File: config.mk
export PLATFORM = asap7
export DESIGN_NAME = fetch_queue
export DESIGN_NICKNAME = d
export VERILOG_FILES = /design/src/rtl/fetch_pkg.sv /design/src/rtl/sync_fifo.sv /design/src/rtl/fetch_queue.sv
export SDC_FILE = /design/constraint.sdc
export NUM_CORES = 1
export LEC_CHECK = 0
export BUFFER_PORTS_ARGS = -buffer_cell BUFx2_ASAP7_75t_R
export CORE_MARGIN = 2.5
export CORE_UTILIZATION = 55
export CORNER = BC
export CTS_CLUSTER_SIZE = 40
export DETAILED_ROUTE_END_ITERATION = 7
export PLACE_DENSITY = 0.76
export SYNTH_ARGS = -nofsm -noshare
export SYNTH_HDL_FRONTEND = slang
export SYNTH_SLANG_ARGS = --single-unit
File: constraint.sdc
# times in ps, capacitances in fF
create_clock -name clk -period 580 [get_ports clk]
set_input_delay 145 -clock clk [delete_from_list [all_inputs] [get_ports clk]]
set_output_delay 145 -clock clk [all_outputs]
set_load 2 [all_outputs]
File: src/rtl/fetch_pkg.sv
// Shared definitions for the fetch queue: default sizes, FSM state type and queue entry layout.
// The optional same-cycle response bypass is enabled with the FETCH_BYPASS_EN macro.
package fetch_pkg;

  localparam int FQ_WIDTH = 32;
  localparam int FQ_DEPTH = 4;

  typedef enum logic [0:0] {
    RUN   = 1'b0,
    DRAIN = 1'b1
  } fq_state_e;

  // The top packs queue entries in this same {instr, pc} order at its own WIDTH.
  typedef struct packed {
    logic [FQ_WIDTH-1:0] instr;
    logic [FQ_WIDTH-1:0] pc;
  } fq_entry_t;

endpackage

File: src/rtl/sync_fifo.sv
// Single-clock FIFO with synchronous clear; used for the instruction queue and the pending-PC FIFO.
// A pop is allowed in the same cycle as a push when the FIFO is full.
module sync_fifo #(
  parameter int WIDTH = 32,
  parameter int DEPTH = 4
) (
  input  logic                     clk,
  input  logic                     rst,
  input  logic                     clr,
  input  logic                     push,
  input  logic [WIDTH-1:0]         push_data,
  input  logic                     pop,
  output logic [WIDTH-1:0]         pop_data,
  output logic [$clog2(DEPTH):0]   count
);

  localparam int AW = $clog2(DEPTH);
  localparam logic [AW:0] FULL_CNT = (AW+1)'(DEPTH);

  logic [WIDTH-1:0] mem [DEPTH];
  logic [AW-1:0]    wr_ptr;
  logic [AW-1:0]    rd_ptr;
  logic             do_push;
  logic             do_pop;

  // Qualify requests against the current fill level.
  always_comb begin
    do_pop  = pop && (count != '0);
    do_push = push && ((count != FULL_CNT) || do_pop);
  end

  // Storage array; contents past the read pointer are never observed.
  always_ff @(posedge clk) begin
    if (do_push && !clr) begin
      mem[wr_ptr] <= push_data;
    end
  end

  // Pointers and fill count.
  always_ff @(posedge clk or negedge rst) begin
    if (!rst) begin
      wr_ptr <= '0;
      rd_ptr <= '0;
      count  <= '0;
    end else if (clr) begin
      wr_ptr <= '0;
      rd_ptr <= '0;
      count  <= '0;
    end else begin
      if (do_push) wr_ptr <= wr_ptr + AW'(1);
      else         wr_ptr <= wr_ptr;
      if (do_pop)  rd_ptr <= rd_ptr + AW'(1);
      else         rd_ptr <= rd_ptr;
      case ({do_push, do_pop})
        2'b10:   count <= count + (AW+1)'(1);
        2'b01:   count <= count - (AW+1)'(1);
        default: count <= count;
      endcase
    end
  end

  assign pop_data = mem[rd_ptr];

endmodule

File: src/rtl/fetch_queue.sv
// Instruction fetch queue with credit-gated memory requests and flush draining.
// Define FETCH_BYPASS_EN to present a response in its arrival cycle when the queue is empty.
module fetch_queue
  import fetch_pkg::*;
#(
  parameter int WIDTH = FQ_WIDTH,
  parameter int DEPTH = FQ_DEPTH
) (
  input  logic             clk,
  input  logic             rst,
  input  logic [WIDTH-1:0] pc_i,
  input  logic             pc_valid_i,
  output logic             pc_ready_o,
  output logic             imem_req_o,
  output logic [WIDTH-1:0] imem_addr_o,
  input  logic             imem_gnt_i,
  input  logic             imem_rvalid_i,
  input  logic [WIDTH-1:0] imem_rdata_i,
  input  logic             flush_i,
  output logic             instr_valid_o,
  output logic [WIDTH-1:0] instr_o,
  output logic [WIDTH-1:0] instr_pc_o,
  input  logic             instr_ready_i
);

  localparam int CW = $clog2(DEPTH) + 1;
  localparam logic [CW:0] DEPTH_C = (CW+1)'(DEPTH);

  fq_state_e          state;
  logic [CW-1:0]      q_count;
  logic [CW-1:0]      p_count;
  logic [CW-1:0]      drop_cnt;
  logic [CW-1:0]      drop_next;
  logic [2*WIDTH-1:0] q_head;
  logic [2*WIDTH-1:0] q_in;
  logic [WIDTH-1:0]   p_head;
  logic [CW:0]        credit;
  logic               run_rsp;
  logic               bypass;
  logic               q_push;
  logic               q_pop;

  // The pending-PC FIFO depth is the outstanding-request count while in RUN.
  always_comb begin
    credit     = {1'b0, q_count} + {1'b0, p_count};
    imem_req_o = pc_valid_i && !flush_i && (state == RUN) && (credit < DEPTH_C);
    pc_ready_o = imem_req_o && imem_gnt_i;
    run_rsp    = (state == RUN) && !flush_i && imem_rvalid_i && (p_count != '0);
`ifdef FETCH_BYPASS_EN
    bypass     = run_rsp && (q_count == '0) && instr_ready_i;
`else
    bypass     = 1'b0;
`endif
    q_push     = run_rsp && !bypass;
    q_pop      = (q_count != '0) && instr_ready_i;
    q_in       = {imem_rdata_i, p_head};
  end

  assign imem_addr_o = pc_i;

  // Decode-side outputs are zero whenever nothing is presented.
  always_comb begin
    if (bypass) begin
      instr_valid_o = 1'b1;
      instr_o       = imem_rdata_i;
      instr_pc_o    = p_head;
    end else if (q_count != '0) begin
      instr_valid_o = 1'b1;
      {instr_o, instr_pc_o} = q_head;
    end else begin
      instr_valid_o = 1'b0;
      instr_o       = '0;
      instr_pc_o    = '0;
    end
  end

  // Responses still owed after a flush; one arriving in the flush cycle itself is not owed.
  always_comb begin
    if (state == DRAIN) begin
      drop_next = drop_cnt - CW'(imem_rvalid_i);
    end else begin
      drop_next = p_count - CW'(imem_rvalid_i && (p_count != '0));
    end
  end

  // RUN/DRAIN control and drop counter.
  always_ff @(posedge clk or negedge rst) begin
    if (!rst) begin
      state    <= RUN;
      drop_cnt <= '0;
    end else begin
      case (state)
        RUN: begin
          if (flush_i) begin
            drop_cnt <= drop_next;
            state    <= (drop_next != '0) ? DRAIN : RUN;
          end else begin
            drop_cnt <= '0;
            state    <= RUN;
          end
        end
        DRAIN: begin
          drop_cnt <= drop_next;
          state    <= (drop_next == '0) ? RUN : DRAIN;
        end
        default: begin
          drop_cnt <= '0;
          state    <= RUN;
        end
      endcase
    end
  end

  sync_fifo #(
    .WIDTH (2*WIDTH),
    .DEPTH (DEPTH)
  ) u_instr_q (
    .clk       (clk),
    .rst       (rst),
    .clr       (flush_i),
    .push      (q_push),
    .push_data (q_in),
    .pop       (q_pop),
    .pop_data  (q_head),
    .count     (q_count)
  );

  sync_fifo #(
    .WIDTH (WIDTH),
    .DEPTH (DEPTH)
  ) u_pend_q (
    .clk       (clk),
    .rst       (rst),
    .clr       (flush_i),
    .push      (pc_ready_o),
    .push_data (pc_i),
    .pop       (run_rsp),
    .pop_data  (p_head),
    .count     (p_count)
  );

endmodule

==> results of run 1 <==
[cell families after synthesis]
family	count (synthesis)
other	1
AO/OA/AOI/OAI	697
buffers and inverters	408
flip-flops	402
AND/OR/NAND/NOR	638
XOR/XNOR	8
[placed cells by master (no fill, tap or decap), types with 6 or more instances in the layout]
| cell type | instances |
|---|---|
| OR4x2 | 7 |
| AND2x2 | 7 |
| NAND2x1 | 554 |
| BUFx16f | 20 |
| OA21x2 | 452 |
| OR3x1 | 8 |
| BUFx4f | 6 |
| AND3x1 | 7 |
| TIEHIx1 | 18 |
| BUFx2 | 174 |
| DFFASRHQNx1 | 18 |
| DFFHQNx1 | 384 |
| BUFx3 | 16 |
| AO21x1 | 71 |
| BUFx6f | 14 |
| XNOR2x2 | 6 |
| INVx1 | 209 |
| OA211x2 | 163 |
| NOR2x1 | 42 |
[critical path, cell delays in order (launching register included)]
cell and delay, ps:
DFFASRHQNx1 43, INVx1 65, BUFx3 53, OA211x2 39, OA21x2 20, BUFx2 17
[worst paths after layout]
kind / from / to / slack [ps] / cells after the start
worst max-delay path: u_instr_q.rd_ptr[1] / instr_pc_o[10] / 116 / 5
max in group asynchronous: rst / drop_cnt[2] / 480 / 1
worst min register to register: u_instr_q.mem[3][4] / u_instr_q.mem[3][4] / 45 / 2
worst min-delay path: u_instr_q.mem[3][4] / u_instr_q.mem[3][4] / 45 / 2
worst max register to register: u_pend_q.count[0] / u_instr_q.mem[3][31] / 163 / 6
min in group asynchronous: rst / u_instr_q.count[2] / 83 / 1
[per-layer routing]
metal / GRT usage (%) / up-vias / share of wire [%]
M5: 1.22 / 0 / 2.7
M7: 0 / - / 0
M4: 2.43 / 113 / 9.0
M3: 15.1 / 738 / 45
M6: 0 / 0 / 0
M1: - / 7052 / -
M2: 20.0 / 9627 / 43
[registers in the layout, summed over array words and instances, names as in the netlist]
name              cells
u_pend_q.count        3
u_instr_q.wr_ptr      2
u_instr_q.rd_ptr      2
u_instr_q.mem       256
u_pend_q.wr_ptr       2
state                 1
u_pend_q.mem        128
u_instr_q.count       3
drop_cnt              3
u_pend_q.rd_ptr       2
[where the power goes]
| part | total, mW | internal (mW) | leakage, nW | switching, mW |
|---|---|---|---|---|
| Clock | 0.774 | 0.409 | 8.56 | 0.364 |
| Combinational | 0.857 | 0.493 | 134 | 0.364 |
| Sequential | 1.43 | 1.29 | 53.0 | 0.137 |
| Total | 3.06 | 2.19 | 195 | 0.866 |
[layout make-up]
cell class | instances | area (um2)
clock buffers | 37 | 8.65
fillers | 2549 | 198
inverters | 210 | 9.20
flip-flops and latches | 402 | 119
tie cells | 18 | 0.787
repair buffers | 199 | 15.8
well taps | 162 | 4.72
multi-input cells | 1343 | 131
clock inverters | 3 | 0.467
[synthesized netlist by cell type (8+ instances only)]
cell type / instances / area share, %
NOR2x1: 42 / 1.3
OA21x2: 452 / 17
BUFx3: 22 / 0.70
OR4x1: 10 / 0.37
NAND2x1: 554 / 18
OA211x2: 163 / 6.9
INVx1: 209 / 3.3
OR3x1: 8 / 0.26
BUFx2: 164 / 4.4
DFFASRHQNx1: 18 / 2.5
DFFHQNx1: 384 / 41
AO21x1: 71 / 2.3
==> results_dict.tcl, run 1 <==
set metrics [dict create \
    insertion_delay_ps 70 \
    wl_m3_um 2270 \
    drive_gt1_share_pct 39.9 \
    cellLeakagePower_nw 195 \
    synth_compound_area_share_pct 26.5 \
    grt_overflow 0 \
    cp.arrival_ps 319 \
    hold_violations 0 \
    area_delta_synth_final_pct 5.27 \
    dieWidth_um 27.3 \
    m2_length_um 2200 \
    clockBufferDepth 3 \
    fin_crit_sh_pct 79.9 \
    tns_ps 0 \
    netlist_area_um2 274 \
    synth.distinct_cells 32 \
    die_h_um 27.3 \
    final_max_slew_viol_count 0 \
    initial_core_util_pct 56.4 \
    grt_max_degree 81 \
    setup_violations 0 \
    synth_flop_cell "DFFHQNx1" \
    drv_cap 0 \
    first_global_vias 15500 \
    first_pass_iters 4 \
    grt_use_total_pct 7.93 \
    critPathLaunchType "register" \
    cts_tree "done" \
    grt_pass1_wl_um 7970 \
    status "completed" \
    cts_setup_buffers 0 \
    clock_skew_ps 6.72 \
    min_period_ps 464 \
    hold_buffers 0 \
    synthXorXnorAreaFrac_pct 0.468 \
    setup_ws_ps 116 \
    required_ps 435 \
    slew_headroom_pct 13.4 \
    wl_um 5070 \
    netlist_instances 2154 \
    postRouteAntennaNets 0 \
    async_reset_ff_share_pct 4.48 \
    max_freq_ghz 2.16 \
    drcViolationCount 0 \
    synth_simple_gate_area_share_pct 20.5 \
    cts_resized 0 \
    drt_iter0_drc 288 \
    place_inst 2334 \
    fin_util_pct 59.4 \
    worst_pin_slew_ps 277 \
    finalPower_mw 3.06 \
    wl_m4_um 458 \
    cts_root_buf "BUFx8" \
    h-tree-depth 1 \
    vias_per_cell 7.38 \
    clkTransAtPathRegs_ps 14 \
    placedInstanceArea_um2 280 \
    synthAdderAreaFrac_pct 0 \
    pre_cts_ws_ps 158 \
    vdd_drop_max_mv 3.41 \
    synth_comb_area_leader "compound AO/OA/AOI/OAI gates" \
    yosysSeqAreaShare_pct 43.3 \
    io_buffers 169 \
    num_vias 17500 \
    powerDensity_nw_per_um2 10600 \
    synth.avg_cell_area_um2 0.127 \
    end_kind "primary output" \
    rsz0062_at_grt "false" \
    fin_area_um2 289 \
    ys_ff_latch 402 \
    crit_path_max_fanout 39 \
    cts_buffers 22 \
    die-area_um2 747 \
    fin_nets 2267 \
    pin_count 170 \
    core_area_um2 487 \
    hold_ws_ps 45.1 \
    fp-row-count 81 \
    final_cells 2374 \
    crit_type "register to primary output" \
    cts_sinks 402 \
    gp_congestion 0.537 \
    hp-class "register to register" \
    hpwl_um 3340 \
    wl_per_cell_um 2.13 \
    synth-warning-count 1 \
    antennaDiodeCount 0 \
]
Power figures use the tool's default switching activity.
==> run 2: changes to the inputs <==
==> constraint.sdc (replaced) <==
# times in ps, capacitances in fF
create_clock -name clk -period 480 [get_ports clk]
set_input_delay 120 -clock clk [delete_from_list [all_inputs] [get_ports clk]]
set_output_delay 120 -clock clk [all_outputs]
set_load 2 [all_outputs]
==> run 2 against run 1 <==
Final cell count grew 0.46%. Largest power group unchanged. Via count shrank 1.0%. Register-to-register slack lost 22 ps. Total power grew 22%. First-iteration DRC count grew 0.69%. Critical endpoint is now instr_o[26]. Flip-flop and latch count is the same. Critical path type unchanged. Count of clock-buffer cells in the layout shrank 2. Critical path depth is the same.
==> results_dict.tcl, run 2 (synthesized netlist as in run 1, its figures left out) <==
set metrics [dict create \
    end_kind "primary output" \
    m2_length_um 2130 \
    final_cells 2385 \
    hold_violations 0 \
    p_switching_mw 1.05 \
    clockBufferDepth 3 \
    path_cells "INVx1 > BUFx3 > OA211x2 > OA21x2 > BUFx2" \
    num_vias 17400 \
    core_area_um2 487 \
    required_ps 360 \
    combPwrFrac_pct 28.0 \
    hp-class "register to register" \
    p_sw_share_pct 28.4 \
    setup_ws_ps 48.3 \
    wl_m4_um 493 \
    grt_overflow 0 \
    pwr-share-seq_pct 46.3 \
    pre_cts_ws_ps 95.3 \
    cts_buffers 22 \
    clkPwrFrac_pct 25.7 \
    cts_tree "done" \
    fp-row-count 81 \
    final_cell_mix "NAND2x1, OA21x2, DFFHQNx1" \
    max_freq_ghz 2.32 \
    dieWidth_um 27.3 \
    die-area_um2 747 \
    cts_resized 0 \
    io_buffers 169 \
    finalPower_mw 3.72 \
    initial_core_util_pct 56.4 \
    first_global_vias 15300 \
    h-tree-depth 1 \
    cts_setup_buffers 0 \
    first_pass_iters 4 \
    fin_crit_sh_pct 89.9 \
    antennaDiodeCount 0 \
    cellInternalPower_mw 2.66 \
    critPathTopFamily "buffers and inverters" \
    rsz0062_at_grt "false" \
    tns_ps 0 \
    critPathLaunchType "register" \
    vias_per_cell 7.28 \
    area_delta_synth_final_pct 5.76 \
    crit_path_max_fanout 42 \
    final_common_cell "NAND2x1" \
    grt_pass1_wl_um 7870 \
    postRouteAntennaNets 0 \
    hpwl_um 3390 \
    cts_sinks 402 \
    powerDensity_nw_per_um2 12800 \
    grt_use_total_pct 7.86 \
    setup_violations 0 \
    slowest_delay_ps 48 \
    drcViolationCount 0 \
    slew_headroom_pct 31.0 \
    largestRegisters "u_instr_q.mem (256), u_pend_q.mem (128)" \
    regMostFlops "u_instr_q.mem" \
    grt_max_degree 101 \
    pin_count 170 \
    vdd_drop_max_mv 4.23 \
    path_buf_inv 3 \
    fin_area_um2 290 \
    hold_buffers 0 \
    fin_nets 2279 \
    drt_iter0_drc 290 \
    insertion_delay_ps 72 \
    status "completed" \
    placedInstanceArea_um2 281 \
    largest_reg_flops 256 \
    wl_per_cell_um 2.10 \
    slowest_stage "OA211x2" \
    gp_congestion 0.522 \
    clock_skew_ps 8.55 \
    die_h_um 27.3 \
    clkTransAtPathRegs_ps 19 \
    place_inst 2346 \
    wl_m3_um 2250 \
    fillers 2534 \
    cp.arrival_ps 312 \
    cts_root_buf "BUFx8" \
    crit_type "register to primary output" \
    cellLeakagePower_nw 198 \
    final_max_slew_viol_count 0 \
    min_period_ps 432 \
    drv_cap 0 \
    wl_um 5020 \
    worst_pin_slew_ps 221 \
    drive_gt1_share_pct 40.2 \
]
## run 2: final cells by class
| cell class | count | area [um2] | share of cell area, % |
|---|---|---|---|
| Tap cell | 162 | 4.72 | 1.63 |
| Inverter | 210 | 9.20 | 3.17 |
| Timing Repair Buffer | 211 | 16.9 | 5.81 |
| Clock inverter | 4 | 0.642 | 0.221 |
| Sequential cell | 402 | 119 | 40.9 |
| Multi-Input combinational cell | 1343 | 131 | 45.0 |
| Tie cell | 18 | 0.787 | 0.271 |
| Clock buffer | 35 | 8.70 | 3.00 |
## run 2: power by group through the flow
stage | clock network [mW] | registers (mW) | logic, mW
final | 0.955 | 1.72 | 1.04
after global routing | 0.998 | 1.73 | 1.09
after CTS | 0.964 | 1.72 | 1.04
after detailed placement | 0 | 1.76 | 1.04
after global placement | 0 | 1.76 | 1.03
after floorplan | 0 | 1.74 | 0.915
## run 2: stage by stage
step | hold slack [ps] | utilization, %
floorplan | 43.8 | -
global placement | 44.8 | 57.7
detailed placement | 44.7 | 57.7
CTS | 45.2 | 59.7
global route | 45.8 | 59.7
finish | 45.0 | 59.7
## run 2: final timing paths
| path | from | endpoint | slack (ps) | cells after the start |
|---|---|---|---|---|
| worst max register to register | u_pend_q.count[0] | u_instr_q.mem[1][49] | 141 | 6 |
| worst max-delay path | u_instr_q.rd_ptr[1] | instr_o[26] | 48 | 5 |
| min in group asynchronous | rst | u_instr_q.rd_ptr[0] | 53 | 1 |
| max in group asynchronous | rst | u_instr_q.wr_ptr[1] | 407 | 1 |
| worst min-delay path | u_instr_q.mem[1][59] | u_instr_q.mem[1][59] | 45 | 2 |
| worst min register to register | u_instr_q.mem[1][59] | u_instr_q.mem[1][59] | 45 | 2 |
## run 2: worst min-delay path, cell delays in order, from the launching register on
cell and delay [ps]:
DFFHQNx1 39, NAND2x1 7, OA21x2 11
## run 2: metal layers
| layer | vias up | global-route usage [%] | share of wire, % |
|---|---|---|---|
| M2 | 9432 | 19.6 | 42 |
| M6 | 0 | 0 | 0 |
| M3 | 733 | 14.8 | 45 |
| M1 | 7074 | - | - |
| M5 | 0 | 1.45 | 3.0 |
| M4 | 116 | 2.53 | 9.8 |
| M7 | - | 0 | 0 |
==> run 3: changes to the inputs <==
--- a/config.mk
+++ b/config.mk
@@ -7,11 +7,11 @@
 export LEC_CHECK = 0
 export BUFFER_PORTS_ARGS = -buffer_cell BUFx2_ASAP7_75t_R
 export CORE_MARGIN = 2.5
-export CORE_UTILIZATION = 55
+export CORE_UTILIZATION = 50
 export CORNER = BC
 export CTS_CLUSTER_SIZE = 40
 export DETAILED_ROUTE_END_ITERATION = 7
-export PLACE_DENSITY = 0.76
+export PLACE_DENSITY = 0.7
 export SYNTH_ARGS = -nofsm -noshare
 export SYNTH_HDL_FRONTEND = slang
 export SYNTH_SLANG_ARGS = --single-unit
==> run 3 against run 2 <==
Maximum frequency is 0.31% lower. Total power rose by 2.2%. Largest cell class unchanged. Die area is 8.1% higher. Flip-flop and latch count is the same. Utilization down 5.9 points. Setup slack got worse by 1.3 ps. Cell area up 0.50%. Critical path type unchanged. Wire length rose by 3.8%.
==> results_dict.tcl, run 3 (synthesized netlist as in run 1, its figures left out) <==
set metrics [dict create \
    h-tree-depth 1 \
    cts_root_buf "BUFx8" \
    r2r_start "u_pend_q.count[0]" \
    hold_ws_ps 45.1 \
    insertion_delay_ps 72 \
    final_max_slew_viol_count 0 \
    placedInstanceArea_um2 281 \
    critPathLaunchType "register" \
    wl_m4_um 445 \
    clock_skew_ps 7.93 \
    cts_sinks 402 \
    crit_type "register to primary output" \
    vdd_drop_max_mv 4.70 \
    die-area_um2 808 \
    rsz0062_at_grt "false" \
    combPwrFrac_pct 27.4 \
    fp-row-count 86 \
    cts_resized 0 \
    cts_setup_buffers 0 \
    first_global_vias 15600 \
    antennaDiodeCount 0 \
    fin_nets 2277 \
    fin_area_um2 292 \
    p_switching_mw 1.07 \
    drcViolationCount 0 \
    grt_max_degree 66 \
    drive_gt1_share_pct 40.1 \
    largestRegisters "u_instr_q.mem (256), u_pend_q.mem (128)" \
    grt_pass1_wl_um 8200 \
    min_period_ps 433 \
    max_freq_ghz 2.31 \
    clkPwrFrac_pct 27.2 \
    tns_ps 0 \
    drv_cap 0 \
    required_ps 360 \
    num_vias 17500 \
    hpwl_um 3480 \
    cellInternalPower_mw 2.73 \
    pwr-share-seq_pct 45.4 \
    wl_m3_um 2300 \
    end_kind "primary output" \
    m2_length_um 2320 \
    postRouteAntennaNets 0 \
    clkTransAtPathRegs_ps 16 \
    hold_buffers 0 \
    crit_path_max_fanout 42 \
    setup_violations 0 \
    p_sw_share_pct 28.1 \
    r2r_end "u_instr_q.mem[1][28]" \
    crit_path_end "instr_pc_o[24]" \
    core_area_um2 543 \
    gp_congestion 0.543 \
    fin_crit_sh_pct 90.2 \
    pin_count 170 \
    vias_per_cell 7.29 \
    grt_use_total_pct 7.57 \
    dieWidth_um 28.4 \
    final_cell_mix "NAND2x1, OA21x2, DFFHQNx1" \
    cp-startpoint "u_instr_q.rd_ptr[0]" \
    powerDensity_nw_per_um2 13000 \
    area_delta_synth_final_pct 6.29 \
    final_cells 2394 \
    cp.arrival_ps 313 \
    wl_per_cell_um 2.18 \
    hold_violations 0 \
    slew_headroom_pct 37.7 \
    reg2reg_slack_ps 144 \
    cts_tree "done" \
    largest_reg_flops 256 \
    regMostFlops "u_instr_q.mem" \
    hp-class "register to register" \
    initial_core_util_pct 50.5 \
    clockBufferDepth 3 \
    place_inst 2354 \
    cts_buffers 22 \
    die_h_um 28.4 \
    wl_um 5210 \
    setup_ws_ps 46.9 \
    first_pass_iters 3 \
    status "completed" \
    cellLeakagePower_nw 199 \
    worst_pin_slew_ps 199 \
    reg2regPathDepth 6 \
    io_buffers 169 \
    final_common_cell "NAND2x1" \
    grt_overflow 0 \
    drt_iter0_drc 231 \
    pre_cts_ws_ps 109 \
]
-- run 3: cell types whose count changed in the layout (fill, tap and decap cells not counted) --
cell	before	now
BUFx6f	16	20
CKINVDCx5p33	0	1
BUFx2	174	173
INVx5	0	2
CKINVDCx11	1	0
BUFx24	1	4
BUFx3	27	20
BUFx4f	3	2
INVx3	2	1
-- run 3: cell type report --
class / count / area, um2
Clock inverter: 5 / 0.714
Tap cell: 172 / 5.02
Fill cell: 2785 / 251
Sequential cell: 402 / 119
Multi-Input combinational cell: 1343 / 131
Timing Repair Buffer: 209 / 17.0
Inverter: 210 / 9.20
Clock buffer: 35 / 9.68
Tie cell: 18 / 0.787
-- run 3: power by group through the flow --
stage	clock network (mW)	logic, mW	registers [mW]
2_1_floorplan	0	0.915	1.74
3_3_place_gp	0	1.03	1.77
3_5_place_dp	0	1.04	1.77
4_1_cts	1.05	1.04	1.73
5_1_grt	1.08	1.09	1.74
6_report	1.03	1.04	1.73
-- run 3: metrics by stage --
| step | util [%] | total power [mW] |
|---|---|---|
| floorplan | - | 2.66 |
| global placement | 51.8 | 2.80 |
| detailed placement | 51.8 | 2.81 |
| CTS | 53.7 | 3.82 |
| global route | 53.7 | 3.91 |
| finish | 53.7 | 3.80 |
-- run 3: per-layer routing --
layer	track usage [%]	share of wire [%]
M2	19.2	45
M3	14.1	44
M4	2.49	8.5
M5	1.18	2.7
M6	0	0
M7	0	0
-- run 3: worst min-delay path by stage --
stage / from / endpoint / slack, ps / cells past startpoint
finish: u_instr_q.mem[3][47] / u_instr_q.mem[3][47] / 45 / 2
global route: u_pend_q.mem[0][11] / u_pend_q.mem[0][11] / 46 / 2
CTS: u_instr_q.mem[3][12] / u_instr_q.mem[3][12] / 45 / 2
detailed placement: u_instr_q.mem[3][47] / u_instr_q.mem[3][47] / 45 / 2
global placement: u_instr_q.mem[1][42] / u_instr_q.mem[1][42] / 45 / 2
floorplan: u_instr_q.mem[1][0] / u_instr_q.mem[1][0] / 44 / 2
-- run 3: critical path, stage by stage, from the launching register on --
cell	delay, ps
DFFASRHQNx1	104
BUFx6f	38
NAND2x1	11
OA211x2	28
OA21x2	18
BUFx2	15
